### config.mk
export PLATFORM = ihp-sg13g2
export DESIGN_NAME = alu_op_scheduler
export DESIGN_NICKNAME = d
export VERILOG_FILES = /design/src/rtl/alu_sched_pkg.sv /design/src/rtl/rr_arbiter2.sv /design/src/rtl/alu_op_scheduler.sv
export SDC_FILE = /design/constraint.sdc
export NUM_CORES = 1
export LEC_CHECK = 0
export BUFFER_PORTS_ARGS = -buffer_cell sg13g2_buf_2
export CORE_MARGIN = 22
export CORE_UTILIZATION = 25
export CTS_BUF_LIST = sg13g2_buf_2 sg13g2_buf_4 sg13g2_buf_8
export CTS_CLUSTER_DIAMETER = 200
export DETAILED_ROUTE_END_ITERATION = 7
export PLACE_DENSITY = 0.5
export SLEW_MARGIN = 25
export SYNTH_ARGS = -nofsm -noshare
export SYNTH_HDL_FRONTEND = slang
export SYNTH_SLANG_ARGS = --single-unit
### constraint.sdc
create_clock -name clk -period 3.5 [get_ports clk]
set_input_delay 0.175 -clock clk [delete_from_list [all_inputs] [get_ports clk]]
set_output_delay 0.175 -clock clk [all_outputs]
set_load 0.02 [all_outputs]
### src/rtl/alu_sched_pkg.sv
// Shared definitions for the two-requester ALU scheduler: FSM states,
// ALU opcode values and the default watchdog length.
package alu_sched_pkg;

  typedef enum logic [1:0] {
    ST_IDLE  = 2'd0,
    ST_ISSUE = 2'd1,
    ST_WAIT  = 2'd2,
    ST_RESP  = 2'd3
  } sched_state_e;

  localparam logic [1:0] OP_ADD = 2'b00;
  localparam logic [1:0] OP_SUB = 2'b01;
  localparam logic [1:0] OP_MUL = 2'b10;
  localparam logic [1:0] OP_DIV = 2'b11;

  // Cycles allowed in WAIT before the operation is aborted with an error.
  localparam int DEFAULT_TIMEOUT = 32;

endpackage

### src/rtl/rr_arbiter2.sv
// Two-way round-robin grant. Purely combinational; the caller owns the
// last_grant history and decides when it advances.
module rr_arbiter2 (
  input  logic [1:0] req_valid,
  input  logic       last_grant,
  output logic [1:0] grant
);

  // Lone requester wins outright; on contention the one not served last wins.
  always_comb begin
    grant = req_valid;
    if (req_valid == 2'b11) begin
      grant = last_grant ? 2'b01 : 2'b10;
    end
  end

endmodule

### src/rtl/alu_op_scheduler.sv
// Shares one ALU control unit between two requesters: round-robin accept,
// one-cycle start pulse, watchdog-guarded wait for done, tagged response.
module alu_op_scheduler
  import alu_sched_pkg::*;
#(
  parameter int TIMEOUT = DEFAULT_TIMEOUT
) (
  input  logic        clk,
  input  logic        reset,
  input  logic [1:0]  req_valid,
  output logic [1:0]  req_ready,
  input  logic [1:0]  req_opcode0,
  input  logic [1:0]  req_opcode1,
  input  logic [7:0]  req_a0,
  input  logic [7:0]  req_b0,
  input  logic [7:0]  req_a1,
  input  logic [7:0]  req_b1,
  output logic        rsp_valid,
  input  logic        rsp_ready,
  output logic        rsp_id,
  output logic [15:0] rsp_data,
  output logic        rsp_err,
  output logic        alu_start,
  output logic [1:0]  alu_opcode,
  output logic [7:0]  alu_a,
  output logic [7:0]  alu_b,
  input  logic        alu_done,
  input  logic [15:0] alu_result,
  output logic        busy
);

  // Last WAIT count at which a missing done turns into a timeout.
  localparam logic [7:0] TERM_CNT = 8'(TIMEOUT - 1);

  sched_state_e state_q, state_d;
  logic [7:0]   cnt_q, cnt_d;
  logic         last_grant_q, last_grant_d;
  logic         id_q, id_d;
  logic [1:0]   op_q, op_d;
  logic [7:0]   a_q, a_d;
  logic [7:0]   b_q, b_d;
  logic [15:0]  data_q, data_d;
  logic         err_q, err_d;

  logic [1:0]   grant;
  logic [1:0]   hs;
  logic         term;

  rr_arbiter2 u_arb (
    .req_valid  (req_valid),
    .last_grant (last_grant_q),
    .grant      (grant)
  );

  assign hs   = req_valid & req_ready;
  assign term = (cnt_q == TERM_CNT);

  // State register.
  always_ff @(posedge clk) begin
    if (!reset) begin
      state_q <= ST_IDLE;
    end else begin
      state_q <= state_d;
    end
  end

  // Next-state logic; done on the terminal count still counts as success.
  always_comb begin
    state_d = state_q;
    case (state_q)
      ST_IDLE:  if (|hs) state_d = ST_ISSUE;
      ST_ISSUE: state_d = ST_WAIT;
      ST_WAIT:  if (alu_done || term) state_d = ST_RESP;
      ST_RESP:  if (rsp_ready) state_d = ST_IDLE;
      default:  state_d = ST_IDLE;
    endcase
  end

  // Outputs decoded from the current state.
  always_comb begin
    req_ready = 2'b00;
    alu_start = 1'b0;
    rsp_valid = 1'b0;
    busy      = (state_q != ST_IDLE);
    case (state_q)
      ST_IDLE:  req_ready = grant & req_valid;
      ST_ISSUE: alu_start = 1'b1;
      ST_RESP:  rsp_valid = 1'b1;
      default:  ;
    endcase
  end

  // Request capture, watchdog count, result capture and grant history.
  always_comb begin
    cnt_d        = cnt_q;
    last_grant_d = last_grant_q;
    id_d         = id_q;
    op_d         = op_q;
    a_d          = a_q;
    b_d          = b_q;
    data_d       = data_q;
    err_d        = err_q;
    case (state_q)
      ST_IDLE: begin
        if (|hs) begin
          id_d = hs[1];
          op_d = hs[1] ? req_opcode1 : req_opcode0;
          a_d  = hs[1] ? req_a1      : req_a0;
          b_d  = hs[1] ? req_b1      : req_b0;
        end
      end
      ST_ISSUE: cnt_d = 8'd0;
      ST_WAIT: begin
        cnt_d = cnt_q + 8'd1;
        if (alu_done) begin
          data_d = alu_result;
          err_d  = 1'b0;
        end else if (term) begin
          data_d = 16'h0000;
          err_d  = 1'b1;
        end
      end
      ST_RESP: if (rsp_ready) last_grant_d = id_q;
      default: ;
    endcase
  end

  // Datapath registers.
  always_ff @(posedge clk) begin
    if (!reset) begin
      cnt_q        <= 8'd0;
      last_grant_q <= 1'b1;
      id_q         <= 1'b0;
      op_q         <= 2'b00;
      a_q          <= 8'h00;
      b_q          <= 8'h00;
      data_q       <= 16'h0000;
      err_q        <= 1'b0;
    end else begin
      cnt_q        <= cnt_d;
      last_grant_q <= last_grant_d;
      id_q         <= id_d;
      op_q         <= op_d;
      a_q          <= a_d;
      b_q          <= b_d;
      data_q       <= data_d;
      err_q        <= err_d;
    end
  end

  assign rsp_id     = id_q;
  assign rsp_data   = data_q;
  assign rsp_err    = err_q;
  assign alu_opcode = op_q;
  assign alu_a      = a_q;
  assign alu_b      = b_q;

endmodule

### ihp-sg13g2_excerpts/config.mk
# Some lines of ihp-sg13g2/config.mk
# The design's config.mk overrides what is set with ?=.
export DONT_USE_CELLS += \
sg13g2_lgcp_1 \
sg13g2_sighold \
sg13g2_slgcp_1 \
sg13g2_dfrbp_2
export IO_PLACER_V ?= Metal2
export IO_PLACER_H ?= Metal3
export MIN_ROUTING_LAYER    ?= Metal2
export MAX_ROUTING_LAYER    ?= Metal5
### ihp-sg13g2_excerpts/tech.lef
# Some lines of ihp-sg13g2/lef/sg13g2_tech.lef
LAYER Metal2
  TYPE ROUTING ;
  DIRECTION VERTICAL ;
  PITCH 0.48 ;
  WIDTH 0.20 ;
END Metal2
LAYER Metal3
  TYPE ROUTING ;
  DIRECTION HORIZONTAL ;
  PITCH 0.42 ;
  WIDTH 0.20 ;
END Metal3
LAYER Metal4
  TYPE ROUTING ;
  DIRECTION VERTICAL ;
  PITCH 0.48 ;
  WIDTH 0.20 ;
END Metal4
LAYER Metal5
  TYPE ROUTING ;
  DIRECTION HORIZONTAL ;
  PITCH 0.42 ;
  WIDTH 0.20 ;
END Metal5
# Some lines of ihp-sg13g2/lef/sg13g2_stdcell.lef
SITE CoreSite
  CLASS CORE ;
  SIZE 0.48 BY 3.78 ;
END CoreSite
### ihp-sg13g2_excerpts/setRC.tcl
# Some lines of ihp-sg13g2/setRC.tcl
# Resistance in kohm and capacitance in pF, per um of wire. Final timing uses extracted values instead.
set_layer_rc -layer Metal2 -resistance 2.53519E-03 -capacitance 1.69121E-04
set_layer_rc -layer Metal3 -resistance 1.54329E-03 -capacitance 1.82832E-04
set_layer_rc -layer Metal4 -resistance 6.31424E-04 -capacitance 1.66454E-04
set_layer_rc -layer Metal5 -resistance 6.84051E-04 -capacitance 8.57431E-05
set_wire_rc -signal -resistance 2.07259E-03 -capacitance 1.73072E-04
set_wire_rc -clock -resistance 2.48603E-03 -capacitance 1.44812E-04
### ihp-sg13g2_excerpts/cells.lib
/* Excerpt of the cell library that the flow read, with its values unchanged. It holds, for a
   selection of cell families, the type with the most instances after synthesis of the first run.
   Some cells of the worst setup path after layout of the first run are included. Some of that
   path's arcs have their delay table, in full. Everything else is left out. */
/* ihp-sg13g2/lib/sg13g2_stdcell_typ_1p20V_25C.lib */
library (sg13g2_stdcell_typ_1p20V_25C) {
  delay_model : table_lookup;
  capacitive_load_unit (1,pf);
  leakage_power_unit : "1pW";
  time_unit : "1ns";
  voltage_unit : "1V";
  input_threshold_pct_fall : 50;
  input_threshold_pct_rise : 50;
  nom_temperature : 25;
  nom_voltage : 1.2;
  output_threshold_pct_fall : 50;
  output_threshold_pct_rise : 50;
  slew_lower_threshold_pct_fall : 20;
  slew_lower_threshold_pct_rise : 20;
  slew_upper_threshold_pct_fall : 80;
  slew_upper_threshold_pct_rise : 80;
  operating_conditions (sg13g2_stdcell_typ_1p20V_25C) {
    process : 1;
    temperature : 25;
    voltage : 1.2;
  }
  lu_table_template (TIMING_DELAY_7x7ds1) {
    variable_1 : input_net_transition;
    variable_2 : total_output_net_capacitance;
  }
  cell (sg13g2_a21oi_1) {
    area : 9.072;
    cell_leakage_power : 114.477;
    pin (Y) {
      direction : "output";
      function : "!((A1*A2)+B1)";
    }
    pin (A1) {
      direction : "input";
      capacitance : 0.00301392;
    }
    pin (A2) {
      direction : "input";
      capacitance : 0.00304949;
    }
    pin (B1) {
      direction : "input";
      capacitance : 0.00287829;
    }
  }
  cell (sg13g2_buf_1) {
    area : 7.2576;
    pin (X) {
      direction : "output";
      function : "A";
      timing () {
        related_pin : "A";
        timing_sense : positive_unate;
        timing_type : combinational;
        cell_rise (TIMING_DELAY_7x7ds1) {
          index_1 ("0.0186, 0.0966, 0.174, 0.3294, 0.6408, 1.263, 2.5074");
          index_2 ("0.001, 0.0234, 0.039, 0.0648, 0.108, 0.18, 0.3");
          values ( \
            "0.0497009, 0.115315, 0.158891, 0.230819, 0.350969, 0.551218, 0.884669", \
            "0.0829743, 0.149228, 0.192875, 0.26469, 0.385024, 0.585176, 0.91895", \
            "0.103788, 0.170779, 0.214343, 0.286279, 0.406452, 0.606907, 0.940268", \
            "0.132908, 0.202704, 0.246186, 0.317797, 0.437829, 0.63809, 0.971759", \
            "0.172056, 0.249008, 0.292117, 0.363637, 0.483223, 0.683356, 1.01661", \
            "0.224761, 0.315172, 0.358203, 0.429152, 0.5489, 0.747993, 1.08054", \
            "0.295565, 0.406667, 0.45348, 0.525325, 0.64542, 0.845755, 1.1786" \
          );
        }
      }
    }
    pin (A) {
      direction : "input";
      capacitance : 0.00226339;
    }
  }
  cell (sg13g2_dfrbpq_1) {
    area : 48.9888;
    cell_leakage_power : 510.516;
    pin (Q) {
      direction : "output";
      function : "IQ";
    }
    pin (CLK) {
      direction : "input";
      capacitance : 0.00276968;
    }
    pin (D) {
      direction : "input";
      capacitance : 0.00141962;
    }
    pin (RESET_B) {
      direction : "input";
      capacitance : 0.00508666;
    }
    ff (IQ,IQN) {
      clear : "RESET_B'";
      clocked_on : "CLK";
      next_state : "D";
    }
  }
  cell (sg13g2_nor2_1) {
    area : 7.2576;
    cell_leakage_power : 82.9235;
    pin (Y) {
      direction : "output";
      function : "!(A+B)";
      timing () {
        related_pin : "B";
        timing_sense : negative_unate;
        timing_type : combinational;
        cell_rise (TIMING_DELAY_7x7ds1) {
          index_1 ("0.0186, 0.0966, 0.174, 0.3294, 0.6408, 1.263, 2.5074");
          index_2 ("0.001, 0.0234, 0.039, 0.0648, 0.108, 0.18, 0.3");
          values ( \
            "0.0354437, 0.167884, 0.257977, 0.406183, 0.654438, 1.06774, 1.75696", \
            "0.0583183, 0.203188, 0.293381, 0.442158, 0.690831, 1.10461, 1.79402", \
            "0.0706742, 0.236449, 0.327929, 0.476635, 0.725244, 1.14, 1.82824", \
            "0.0875366, 0.294866, 0.395804, 0.54924, 0.798443, 1.21217, 1.90141", \
            "0.110238, 0.382659, 0.507416, 0.682432, 0.944948, 1.36212, 2.05097", \
            "0.139966, 0.503209, 0.664244, 0.885028, 1.19355, 1.64636, 2.34522", \
            "0.178398, 0.659607, 0.878351, 1.16965, 1.5666, 2.11326, 2.89652" \
          );
        }
      }
    }
    pin (A) {
      direction : "input";
      capacitance : 0.00304068;
    }
    pin (B) {
      direction : "input";
      capacitance : 0.00291906;
    }
  }
  cell (sg13g2_o21ai_1) {
    area : 9.072;
    cell_leakage_power : 126.64;
    pin (Y) {
      direction : "output";
      function : "!((A1+A2)*B1)";
    }
    pin (A1) {
      direction : "input";
      capacitance : 0.00337155;
    }
    pin (A2) {
      direction : "input";
      capacitance : 0.0033406;
    }
    pin (B1) {
      direction : "input";
      capacitance : 0.00320963;
    }
  }
}
# ---- Use of the excerpt's cells after synthesis of the first run
# lib_cell count area_um2
set synth_cells_by_type {}
lappend synth_cells_by_type {dfrbpq_1 47 2302.5}
lappend synth_cells_by_type {nor2_1 44 319.3}
lappend synth_cells_by_type {a21oi_1 26 235.9}
lappend synth_cells_by_type {o21ai_1 24 217.7}
lappend synth_cells_by_type {buf_1 18 130.6}
lappend synth_cells_by_type {{other types (20)} 119 1270.1}
lappend synth_cells_by_type {{all cells} 278 4476.1}

# ---- Worst setup path after layout of the first run, arc by arc
# Loads are pin plus wire capacitance. Wire resistance can move a delay away from a plain table lookup.
dict set report layout_path_start {
  kind {register to output}
  launch_clock_arrival_ns 0.2339
}
# lib_cell pins edge_in_out wire_delay_in_ns in_slew_ns fanout load_cap_pF cell_delay_ns
set layout_path_arcs {}
lappend layout_path_arcs {dfrbpq_1 {CLK -> Q} {rise -> fall} 0.0000 0.0490 5 0.0161 0.2058}
lappend layout_path_arcs {nor2_1 {B -> Y} {fall -> rise} 0.0002 0.0574 8 0.0341 0.2468}
lappend layout_path_arcs {nand3_1 {B -> Y} {rise -> fall} 0.0004 0.2901 7 0.0361 0.3761}
lappend layout_path_arcs {inv_1 {A -> Y} {fall -> rise} 0.0008 0.3311 6 0.0238 0.2150}
lappend layout_path_arcs {buf_1 {A -> X} {rise -> rise} 0.0001 0.1640 8 0.0335 0.1957}
lappend layout_path_arcs {buf_2 {A -> X} {rise -> rise} 0.0002 0.1425 1 0.0258 0.1467}
dict set report layout_path_end {
  arrival_time_ns 1.6222
  required_time_ns 3.3250
  path_slack_ns 1.7028
}

==> impl_metrics.ini, run 1 <==
[setup_path]
start_kind = register
required_ns = 3.32
timing_worst_setup_path_type = reg2out
critical-path-max-stage-delay_ns = 0.38
critPathCaptureType = output port
critical_path.max_fanout = 8
critical_path.cell_chain = nor2_1, nand3_1, inv_1, buf_1, buf_2
reg2reg_from = state_q[0]$_SDFFE_PN0P_
crit_path_start = state_q[0]$_SDFFE_PN0P_
worst_endpoint_data_arrival_time_ns = 1.62
worst_path_max_delay_cell = sg13g2_nand3_1

[worst_hold_path]
hp-class = in2reg
hold_start = alu_result[1]

[finish]
drive_gt1_frac = 0.267
num-nets-final = 497
finish.instance_area_sq_um = 5860
final_core_utilization = 0.332
post_layout_instance_count_excluding_filler_cells = 438
final-seq-area_sq_um = 2300
multi_input_comb_area_sq_um = 1930
n_antenna_cell = 0
num-fill-cells = 1228
syn2layout_area_growth_pct = 30.8
most-common-layout-cells = sg13g2_buf_2 (98), sg13g2_dfrbpq_1 (47), sg13g2_tiehi (47), sg13g2_nor2_1 (44), sg13g2_buf_1 (28)
most_frequent_standard_cell_in_the_layout_excluding_fill_and_tap_cells = sg13g2_buf_2

[clock_network]
cts_repair_resize_count = 0
clock-root-buffer = sg13g2_buf_4
cts_inserted_buffers = 9
tritoncts = built
clock_sink_count = 47
cts-htree-levels = 3
worst_skew_pair.late_latency_ns = 0.23
max-clock-path-buffers = 2
clk_transition_reported_paths_ns = 0.05
cts_hold_repair.buffers = 0
postCtsSetupBuffers = 0

[power]
cellPowerDensity_nw_per_um2 = 205
vdd_ir_drop_max_mv = 1.10
internal_uw = 949
seq_power_share = 0.655
fraction_of_power_consumed_by_the_clock_network = 0.181
sw_frac_of_total = 0.210
switching_power_uw = 253
leakage_nw = 750
pwr-share-comb = 0.164
design_power_total_mw = 1.20

[timing]
final.min_clock_period_ns = 1.80
max_fanout_violation_count = 0
finalSetupViolations = 0
slew_violations = 0
finalHoldViolCount = 0
timing.setup.tns_ns = 0
finalClockSkew_ns = 0.00504
slew-limit-headroom = 0.804
finalWorstSetupSlack_ns = 1.70
achievable-frequency_mhz = 556
layout_worst_path_cycle_share = 0.513
rsz0062_at_grt = no
worstMarginPinSlew_ns = 0.493
timing.hold.ws_ns = 0.124

[yosys]
cells_taking_the_most_area_after_synthesis = sg13g2_dfrbpq_1 (51%), sg13g2_nor2_1 (7.1%), sg13g2_a221oi_1 (6.2%)
synth_top_area_share = 0.514
synthesized_area_per_cell_sq_um = 16.1
synth_largest_area_cell = sg13g2_dfrbpq_1
synthCells = 278
ys_seq_elements = 47
synth_sequential_area_ratio = 0.514
number_of_different_library_cells_in_the_post_synthesis_netlist = 25
mappedNetlistArea_sq_um = 4480
synth.yosys.warnings = 1

[floorplanning]
boundaryPins = 99
floorplan.initialDensity = 0.254
die_area_sq_um = 31600
core_sq_um = 17700
nWellTaps = 0
die_width_microns = 178
rows = 35
fp.dieH_microns = 178

[global_route]
maximum_number_of_pins_on_one_net_before_global_route_repair = 9
grt_pass1_vias = 2512
grt_antenna_before_repair = 0
residual_overflow_from_global_routing = 0
grt_first_pass_wirelength_microns = 16800
grtUsageTotal = 0.0490

[routing]
drc_errors = 0
detailed_route_wire_length_microns = 11300
drtIter0Drc = 115
dr.pass1.iters = 4
antenna_violating_nets_post_route = 0
route.detailed.wl_per_inst_microns = 25.7
routed_via_density = 5.22
vias = 2287

[placement]
area_of_placed_instances_sq_um = 5720
dp_slack_ns = 1.73
portBuffers = 98
post-dp-hpwl_microns = 9280
placedCellCount = 428
gp_congestion = 0.550

[outcome]
status = complete, no violations

[flow_run]
maxCapViolCount = 0
## worst max-delay path: cells and delay by family, from the launching register on
kind / cells / cell delay [ns]
buf+inv: 3 / 0.57
flops: 1 / 0.21
simple gates: 2 / 0.63
## flip-flops by register name (all words and copies together) (netlist names)
signal,cells
rsp_err,1
alu_opcode,2
alu_b,8
rsp_id,1
state_q,2
cnt_q,8
last_grant_q,1
alu_a,8
rsp_data,16
## per-layer routing
metal	vias up	routed length [microns]	global-route usage
Metal2	990	5800	0.115
Metal3	15	5370	0.0816
Metal1	1282	-	-
Metal5	-	0	0
Metal4	0	88	0.00305
## synth_stat cells
| cell | count |
|---|---|
| sg13g2_dfrbpq_1 | 47 |
| sg13g2_nor2_1 | 44 |
| sg13g2_a21oi_1 | 26 |
| sg13g2_o21ai_1 | 24 |
| sg13g2_and2_1 | 20 |
| sg13g2_a221oi_1 | 19 |
| sg13g2_buf_1 | 18 |
| sg13g2_inv_1 | 11 |
| sg13g2_nand2b_1 | 11 |
| sg13g2_nor3_2 | 10 |
| sg13g2_nand2_1 | 8 |
| sg13g2_nand3_1 | 8 |
| sg13g2_nor3_1 | 7 |
| sg13g2_nand4_1 | 4 |
| sg13g2_and3_1 | 3 |
| sg13g2_buf_2 | 3 |
| sg13g2_nor2b_1 | 3 |
| sg13g2_nor4_1 | 3 |
| sg13g2_a21o_1 | 2 |
| sg13g2_nand3b_1 | 2 |
| sg13g2_buf_8 | 1 |
| sg13g2_mux2_1 | 1 |
| sg13g2_or3_1 | 1 |
| sg13g2_or4_1 | 1 |
| sg13g2_tiehi | 1 |
## area by class of cell
type | count | share of cell area
Inverter | 11 | 0.0102
Tie cell | 47 | 0.0582
Multi-Input combinational cell | 197 | 0.329
Sequential cell | 47 | 0.393
Clock buffer | 9 | 0.0223
Timing Repair Buffer | 126 | 0.186
Clock inverter | 1 | 0.000929
## power groups by stage
stage | Combinational [mW] | Sequential [mW] | Clock, mW
after floorplan | 0.0987 | 0.814 | 0
after global placement | 0.199 | 0.798 | 0
after detailed placement | 0.199 | 0.798 | 0
after CTS | 0.200 | 0.788 | 0.228
after global routing | 0.219 | 0.789 | 0.249
final | 0.197 | 0.788 | 0.218
## kinds of logic (layout without fill, tap and decap cells)
group                  after synthesis  after routing  share of synthesized area
AND/OR/NAND/NOR                    125            125                      0.257
multiplexers                         1              1                    0.00405
other                                1             47                    0.00162
buffers and inverters               33            147                     0.0539
flip-flops                          47             47                      0.514
AO/OA/AOI/OAI                       71             71                      0.169
## final timing paths
| kind | end | slack, ns | cells after the start |
|---|---|---|---|
| worst max register to register | alu_b[2]$_SDFFE_PN0P_ | 1.79 | 7 |
| worst min-delay path | rsp_data[1]$_SDFFE_PN0P_ | 0.12 | 3 |
| worst min register to register | rsp_data[4]$_SDFFE_PN0P_ | 0.30 | 2 |
| worst max-delay path | req_ready[1] | 1.70 | 5 |
Power figures use the tool's default switching activity.
==> inputs of run 2 (changes only) <==
Settings changed: ABC_AREA from default to 1, PLACE_DENSITY 0.5 to 0.52.
Clock period 3.5 ns to 1.5 ns, I/O delays scaled along.
==> impl_metrics.ini, run 2 <==
[outcome]
status = complete, no violations

[floorplanning]
boundaryPins = 99
floorplan.initialDensity = 0.256
core_sq_um = 16800
rows = 34
fp.dieH_microns = 175
die_area_sq_um = 30800
die_width_microns = 175
nWellTaps = 0

[setup_path]
critical-path-max-stage-delay_ns = 0.21
critical_path_depth = 9
worst_endpoint_data_arrival_time_ns = 1.27
start_kind = register
worst_path_max_delay_cell = sg13g2_dfrbpq_1
required_ns = 1.61
setup.reg_to_reg.worst_slack_ns = 0.34
critical_path.reg2reg.endpoint = rsp_data[13]$_SDFFE_PN0P_
critical_path.max_fanout = 7
critical_path.cell_chain = inv_1, nand2b_1, nor2_1, nand2_1, nand2_1, nand2_1, buf_1, nand2_1, a21oi_1
timing.reg2reg.worst_path_depth = 9
critical-path-top-delay-family = simple AND/OR/NAND/NOR gates
critical_path.n_buffers_inverters = 2
cpMostUsedCell = sg13g2_nand2_1
critPathCaptureType = register
reg2reg_from = cnt_q[6]$_SDFFE_PN0P_
timing_worst_setup_path_type = reg2reg

[clock_network]
clock-root-buffer = sg13g2_buf_4
cts_hold_repair.buffers = 1
postCtsSetupBuffers = 0
clk_transition_reported_paths_ns = 0.05
cts_inserted_buffers = 9
tritoncts = built
cts_repair_resize_count = 0
max-clock-path-buffers = 2
worst_skew_pair.late_latency_ns = 0.23
clock_sink_count = 47
cts-htree-levels = 3

[global_route]
grtUsageTotal = 0.0476
residual_overflow_from_global_routing = 0
grt_pass1_vias = 2475
grt_antenna_before_repair = 0
maximum_number_of_pins_on_one_net_before_global_route_repair = 9
grt_first_pass_wirelength_microns = 16100

[timing]
rsz0062_at_grt = no
achievable-frequency_mhz = 859
slew-limit-headroom = 0.888
max_fanout_violation_count = 0
finalHoldViolCount = 0
slew_violations = 0
layout_worst_path_cycle_share = 0.776
worstMarginPinSlew_ns = 0.281
timing.setup.tns_ns = 0
finalClockSkew_ns = 0.00794
final.min_clock_period_ns = 1.16
finalSetupViolations = 0

[finish]
drive_gt1_frac = 0.250
finish.instance_area_sq_um = 5870
largest_reg_flops = 16
most-common-layout-cells = sg13g2_buf_2 (98), sg13g2_nand2_1 (69), sg13g2_dfrbpq_1 (47), sg13g2_tiehi (47), sg13g2_a21oi_1 (45)
syn2layout_area_growth_pct = 35.9
num-nets-final = 515
n_antenna_cell = 0
most_frequent_standard_cell_in_the_layout_excluding_fill_and_tap_cells = sg13g2_buf_2

[routing]
vias = 2246
drtIter0Drc = 90
drc_errors = 0
drt-metal2-wl_microns = 5610
wl_metal3_microns = 5010
metal4_wl_microns = 54
dr.pass1.iters = 4
detailed_route_wire_length_microns = 10700
route.detailed.wl_per_inst_microns = 23.4
routed_via_density = 4.93
antenna_violating_nets_post_route = 0

[yosys]
synth_top_area_share = 0.533
synth.yosys.warnings = 1
ys_seq_elements = 47
synth_sequential_area_ratio = 0.533
synth_flop_type = sg13g2_dfrbpq_1
synth_largest_area_cell = sg13g2_dfrbpq_1
yosys.cell_count.top_type = sg13g2_nand2_1
synth_top_cells_by_count = sg13g2_nand2_1 (69), sg13g2_dfrbpq_1 (47), sg13g2_a21oi_1 (45), sg13g2_nand3_1 (23), sg13g2_nand2b_1 (19)
number_of_different_library_cells_in_the_post_synthesis_netlist = 21
cells_taking_the_most_area_after_synthesis = sg13g2_dfrbpq_1 (53%), sg13g2_nand2_1 (12%), sg13g2_a21oi_1 (9.5%)
synthesized_area_per_cell_sq_um = 15.3
synthCells = 282
mappedNetlistArea_sq_um = 4320

[worst_hold_path]
hp-class = in2reg
hold_start = alu_result[1]
whs_path_depth = 3
min_to = rsp_data[1]$_SDFFE_PN0P_

[power]
vdd_ir_drop_max_mv = 4.21
cellPowerDensity_nw_per_um2 = 540
leakage_nw = 700
design_power_total_mw = 3.17

[placement]
gp_congestion = 0.553
portBuffers = 98
post-dp-hpwl_microns = 8630
area_of_placed_instances_sq_um = 5600

[flow_run]
maxCapViolCount = 0
==> run 2: worst register-to-register path: stages, from the launching register on <==
cell and delay (ns):
sg13g2_dfrbpq_1 0.21, sg13g2_inv_1 0.04, sg13g2_nand2b_1 0.05, sg13g2_nor2_1 0.07, sg13g2_nand2_1 0.06, sg13g2_nand2_1 0.09
sg13g2_nand2_1 0.21, sg13g2_buf_1 0.19, sg13g2_nand2_1 0.07, sg13g2_a21oi_1 0.05
==> run 2: kinds of logic after synthesis <==
logic type / Yosys count / synth area share
AO/OA/AOI/OAI: 48 / 0.102
buffers and inverters: 31 / 0.0517
flip-flops: 47 / 0.533
other: 1 / 0.00168
AND/OR/NAND/NOR: 155 / 0.311
==> run 2: how the worst max path moves through the flow <==
stage,from,to,slack [ns]
2_1_floorplan,state_q[1]$_SDFFE_PN0P_,alu_a[2]$_SDFFE_PN0P_,0.56
3_3_place_gp,cnt_q[0]$_SDFFE_PN0P_,rsp_data[11]$_SDFFE_PN0P_,0.35
3_5_place_dp,state_q[0]$_SDFFE_PN0P_,rsp_data[12]$_SDFFE_PN0P_,0.34
4_1_cts,state_q[1]$_SDFFE_PN0P_,req_ready[1],0.30
5_1_grt,cnt_q[4]$_SDFFE_PN0P_,rsp_data[13]$_SDFFE_PN0P_,0.19
6_report,cnt_q[6]$_SDFFE_PN0P_,rsp_data[13]$_SDFFE_PN0P_,0.34
==> run 2: report_power, final <==
group / switching, mW / internal, mW
Clock: 0.279 / 0.223
Combinational: 0.449 / 0.273
Sequential: 0.0553 / 1.89
==> run 2: final cells by class <==
type / instances / area [sq um]
clock buffer: 9 / 131
inverter: 18 / 103
tie: 47 / 341
multi-input combinational: 203 / 1780
fill: 1147 / 11000
timing repair buffer: 131 / 1200
sequential: 47 / 2300
clock inverter: 1 / 5.44
==> run 2: metal layers <==
metal,part of all wire,track usage
Metal5,0,0
Metal4,0.0051,0
Metal3,0.47,0.0810
Metal2,0.53,0.113
==> run 2: metrics by stage <==
stage          worst slack [ns]  hold slack (ns)  std cells   util
4_1_cts                   0.303          0.00248        449  0.342
5_1_grt                   0.187         0.000168        456  0.348
3_3_place_gp              0.348            0.255        438  0.333
2_1_floorplan             0.556            0.161        328      -
3_5_place_dp              0.337            0.254        438  0.333
6_report                  0.336           0.0138        456  0.348
==> inputs of run 3 (changes only) <==
Settings changed: ABC_AREA 1 to 0.
Clock period 1.5 ns to 0.95 ns, I/O delays scaled along.
==> impl_metrics.ini, run 3 (synthesis gave the netlist of run 1 again) <==
[setup_path]
worst_endpoint_data_arrival_time_ns = 1.14
critical_path.reg2reg.endpoint = alu_b[7]$_SDFFE_PN0P_
critPathCaptureType = register
timing_worst_setup_path_type = reg2reg
crit_path_start = state_q[1]$_SDFFE_PN0P_
required_ns = 1.07
timing.reg2reg.worst_path_depth = 8
reg2reg_from = state_q[1]$_SDFFE_PN0P_
setup.reg_to_reg.worst_slack_ns = -0.07
critical_path.max_fanout = 8
start_kind = register
crit_end = alu_b[7]$_SDFFE_PN0P_

[routing]
route.detailed.wl_per_inst_microns = 24.0
wl_metal3_microns = 4880
drtIter0Drc = 98
drc_errors = 0
vias = 2573
drt-metal2-wl_microns = 7160
metal4_wl_microns = 125
routed.top_layer = Metal4
antenna_violating_nets_post_route = 0
detailed_route_wire_length_microns = 12200
dr.pass1.iters = 4
routed_via_density = 5.07

[power]
switching_power_uw = 992
leakage_nw = 702
design_power_total_mw = 4.84
fraction_of_power_consumed_by_the_clock_network = 0.190
cellPowerDensity_nw_per_um2 = 691
vdd_ir_drop_max_mv = 10.4
sw_frac_of_total = 0.205
internal_mw = 3.85
pwr-share-comb = 0.210
seq_power_share = 0.600

[floorplanning]
die_width_microns = 178
core_sq_um = 17700
nWellTaps = 0
floorplan.initialDensity = 0.254
fp.dieH_microns = 178
boundaryPins = 99
rows = 35
die_area_sq_um = 31600

[clock_network]
max-clock-path-buffers = 2
clk_transition_reported_paths_ns = 0.05
cts-htree-levels = 3
clock_sink_count = 47
cts_inserted_buffers = 9
clock-root-buffer = sg13g2_buf_4
tritoncts = built
worst_skew_pair.late_latency_ns = 0.23

[timing]
finalSetupViolations = 39
max_fanout_violation_count = 0
rsz0062_at_grt = yes
final.min_clock_period_ns = 1.02
finalWorstSetupSlack_ns = -0.0736
slew-limit-headroom = 0.932
slew_violations = 0
worstMarginPinSlew_ns = 0.171
layout_worst_path_cycle_share = 1.08
achievable-frequency_mhz = 977
timing.setup.tns_ns = -1.46
finalClockSkew_ns = 0.00418
finalHoldViolCount = 0

[global_route]
grtUsageTotal = 0.0517
maximum_number_of_pins_on_one_net_before_global_route_repair = 9
grt_antenna_before_repair = 0
grt_pass1_vias = 2653
grt_first_pass_wirelength_microns = 17900
residual_overflow_from_global_routing = 0

[finish]
multi_input_comb_area_sq_um = 2000
drive_gt1_frac = 0.365
final_core_utilization = 0.397
num-nets-final = 560
largest_reg_flops = 16
n_antenna_cell = 0
final-seq-area_sq_um = 2310
finish.instance_area_sq_um = 7010
most-common-layout-cells = sg13g2_buf_2 (118), sg13g2_tiehi (47), sg13g2_nor2_1 (42), sg13g2_buf_1 (42), sg13g2_dfrbpq_1 (41)
num-fill-cells = 1162
syn2layout_area_growth_pct = 56.5
most_frequent_standard_cell_in_the_layout_excluding_fill_and_tap_cells = sg13g2_buf_2

[placement]
dp_slack_ns = -0.109
gp_congestion = 0.531
area_of_placed_instances_sq_um = 6060
portBuffers = 98
post-dp-hpwl_microns = 9940

[worst_hold_path]
hold_start = alu_result[0]
hp-class = in2reg

[outcome]
status = complete, but fails checks
violations = setup timing

[flow_run]
maxCapViolCount = 0
[run 3: worst min-delay path by stage]
stage,end,slack (ns),cells after the start
final,rsp_data[0]$_SDFFE_PN0P_,0.02,3
after global routing,alu_b[4]$_SDFFE_PN0P_,0.002,3
after CTS,rsp_data[4]$_SDFFE_PN0P_,0.0003,3
after detailed placement,rsp_data[1]$_SDFFE_PN0P_,0.24,3
after global placement,rsp_data[1]$_SDFFE_PN0P_,0.24,3
after floorplan,rsp_data[1]$_SDFFE_PN0P_,0.17,2
[run 3: critical path: stages (launching register included)]
cell and delay [ns]:
sg13g2_dfrbpq_2 0.20, sg13g2_nor2_2 0.09, sg13g2_buf_1 0.09, sg13g2_nand3_1 0.10, sg13g2_buf_2 0.12, sg13g2_buf_8 0.09
sg13g2_buf_16 0.07, sg13g2_o21ai_1 0.10, sg13g2_nor2_1 0.05
[run 3: what timing repair did]
item / in CTS / in global routing
endpoints found under the setup margin: 44 / 50
hold buffers: 3 / 6
endpoints found under the hold margin: 3 / 6
setup buffers: 11 / 10
gates resized for setup: 36 / 32
pin swaps: 27 / 16
[run 3: final cells by class]
class	instances	area share
clock buffers	15	0.0264
clock inverters	1	0.000777
inverters	11	0.00984
multi-input cells	197	0.286
flip-flops and latches	47	0.330
tie cells	47	0.0487
repair buffers	189	0.299
[run 3: power by group through the flow]
stage / logic, mW / registers [mW] / clock network [mW]
5_1_grt: 1.10 / 2.91 / 1.04
3_5_place_dp: 0.800 / 2.94 / 0
3_3_place_gp: 0.796 / 2.94 / 0
6_report: 1.02 / 2.90 / 0.920
4_1_cts: 0.921 / 2.90 / 0.973
2_1_floorplan: 0.370 / 3.00 / 0
[run 3: metal layers]
| metal | up-vias | GRT usage |
|---|---|---|
| Metal5 | - | 0 |
| Metal4 | 0 | 0.000290 |
| Metal3 | 31 | 0.0754 |
| Metal2 | 1119 | 0.139 |
| Metal1 | 1423 | - |
[run 3: stage by stage]
step,instances,hold WS [ns]
5_1_grt,507,0.00242
6_report,507,0.0207
4_1_cts,493,0.000335
2_1_floorplan,324,0.165
3_5_place_dp,464,0.235
3_3_place_gp,464,0.238
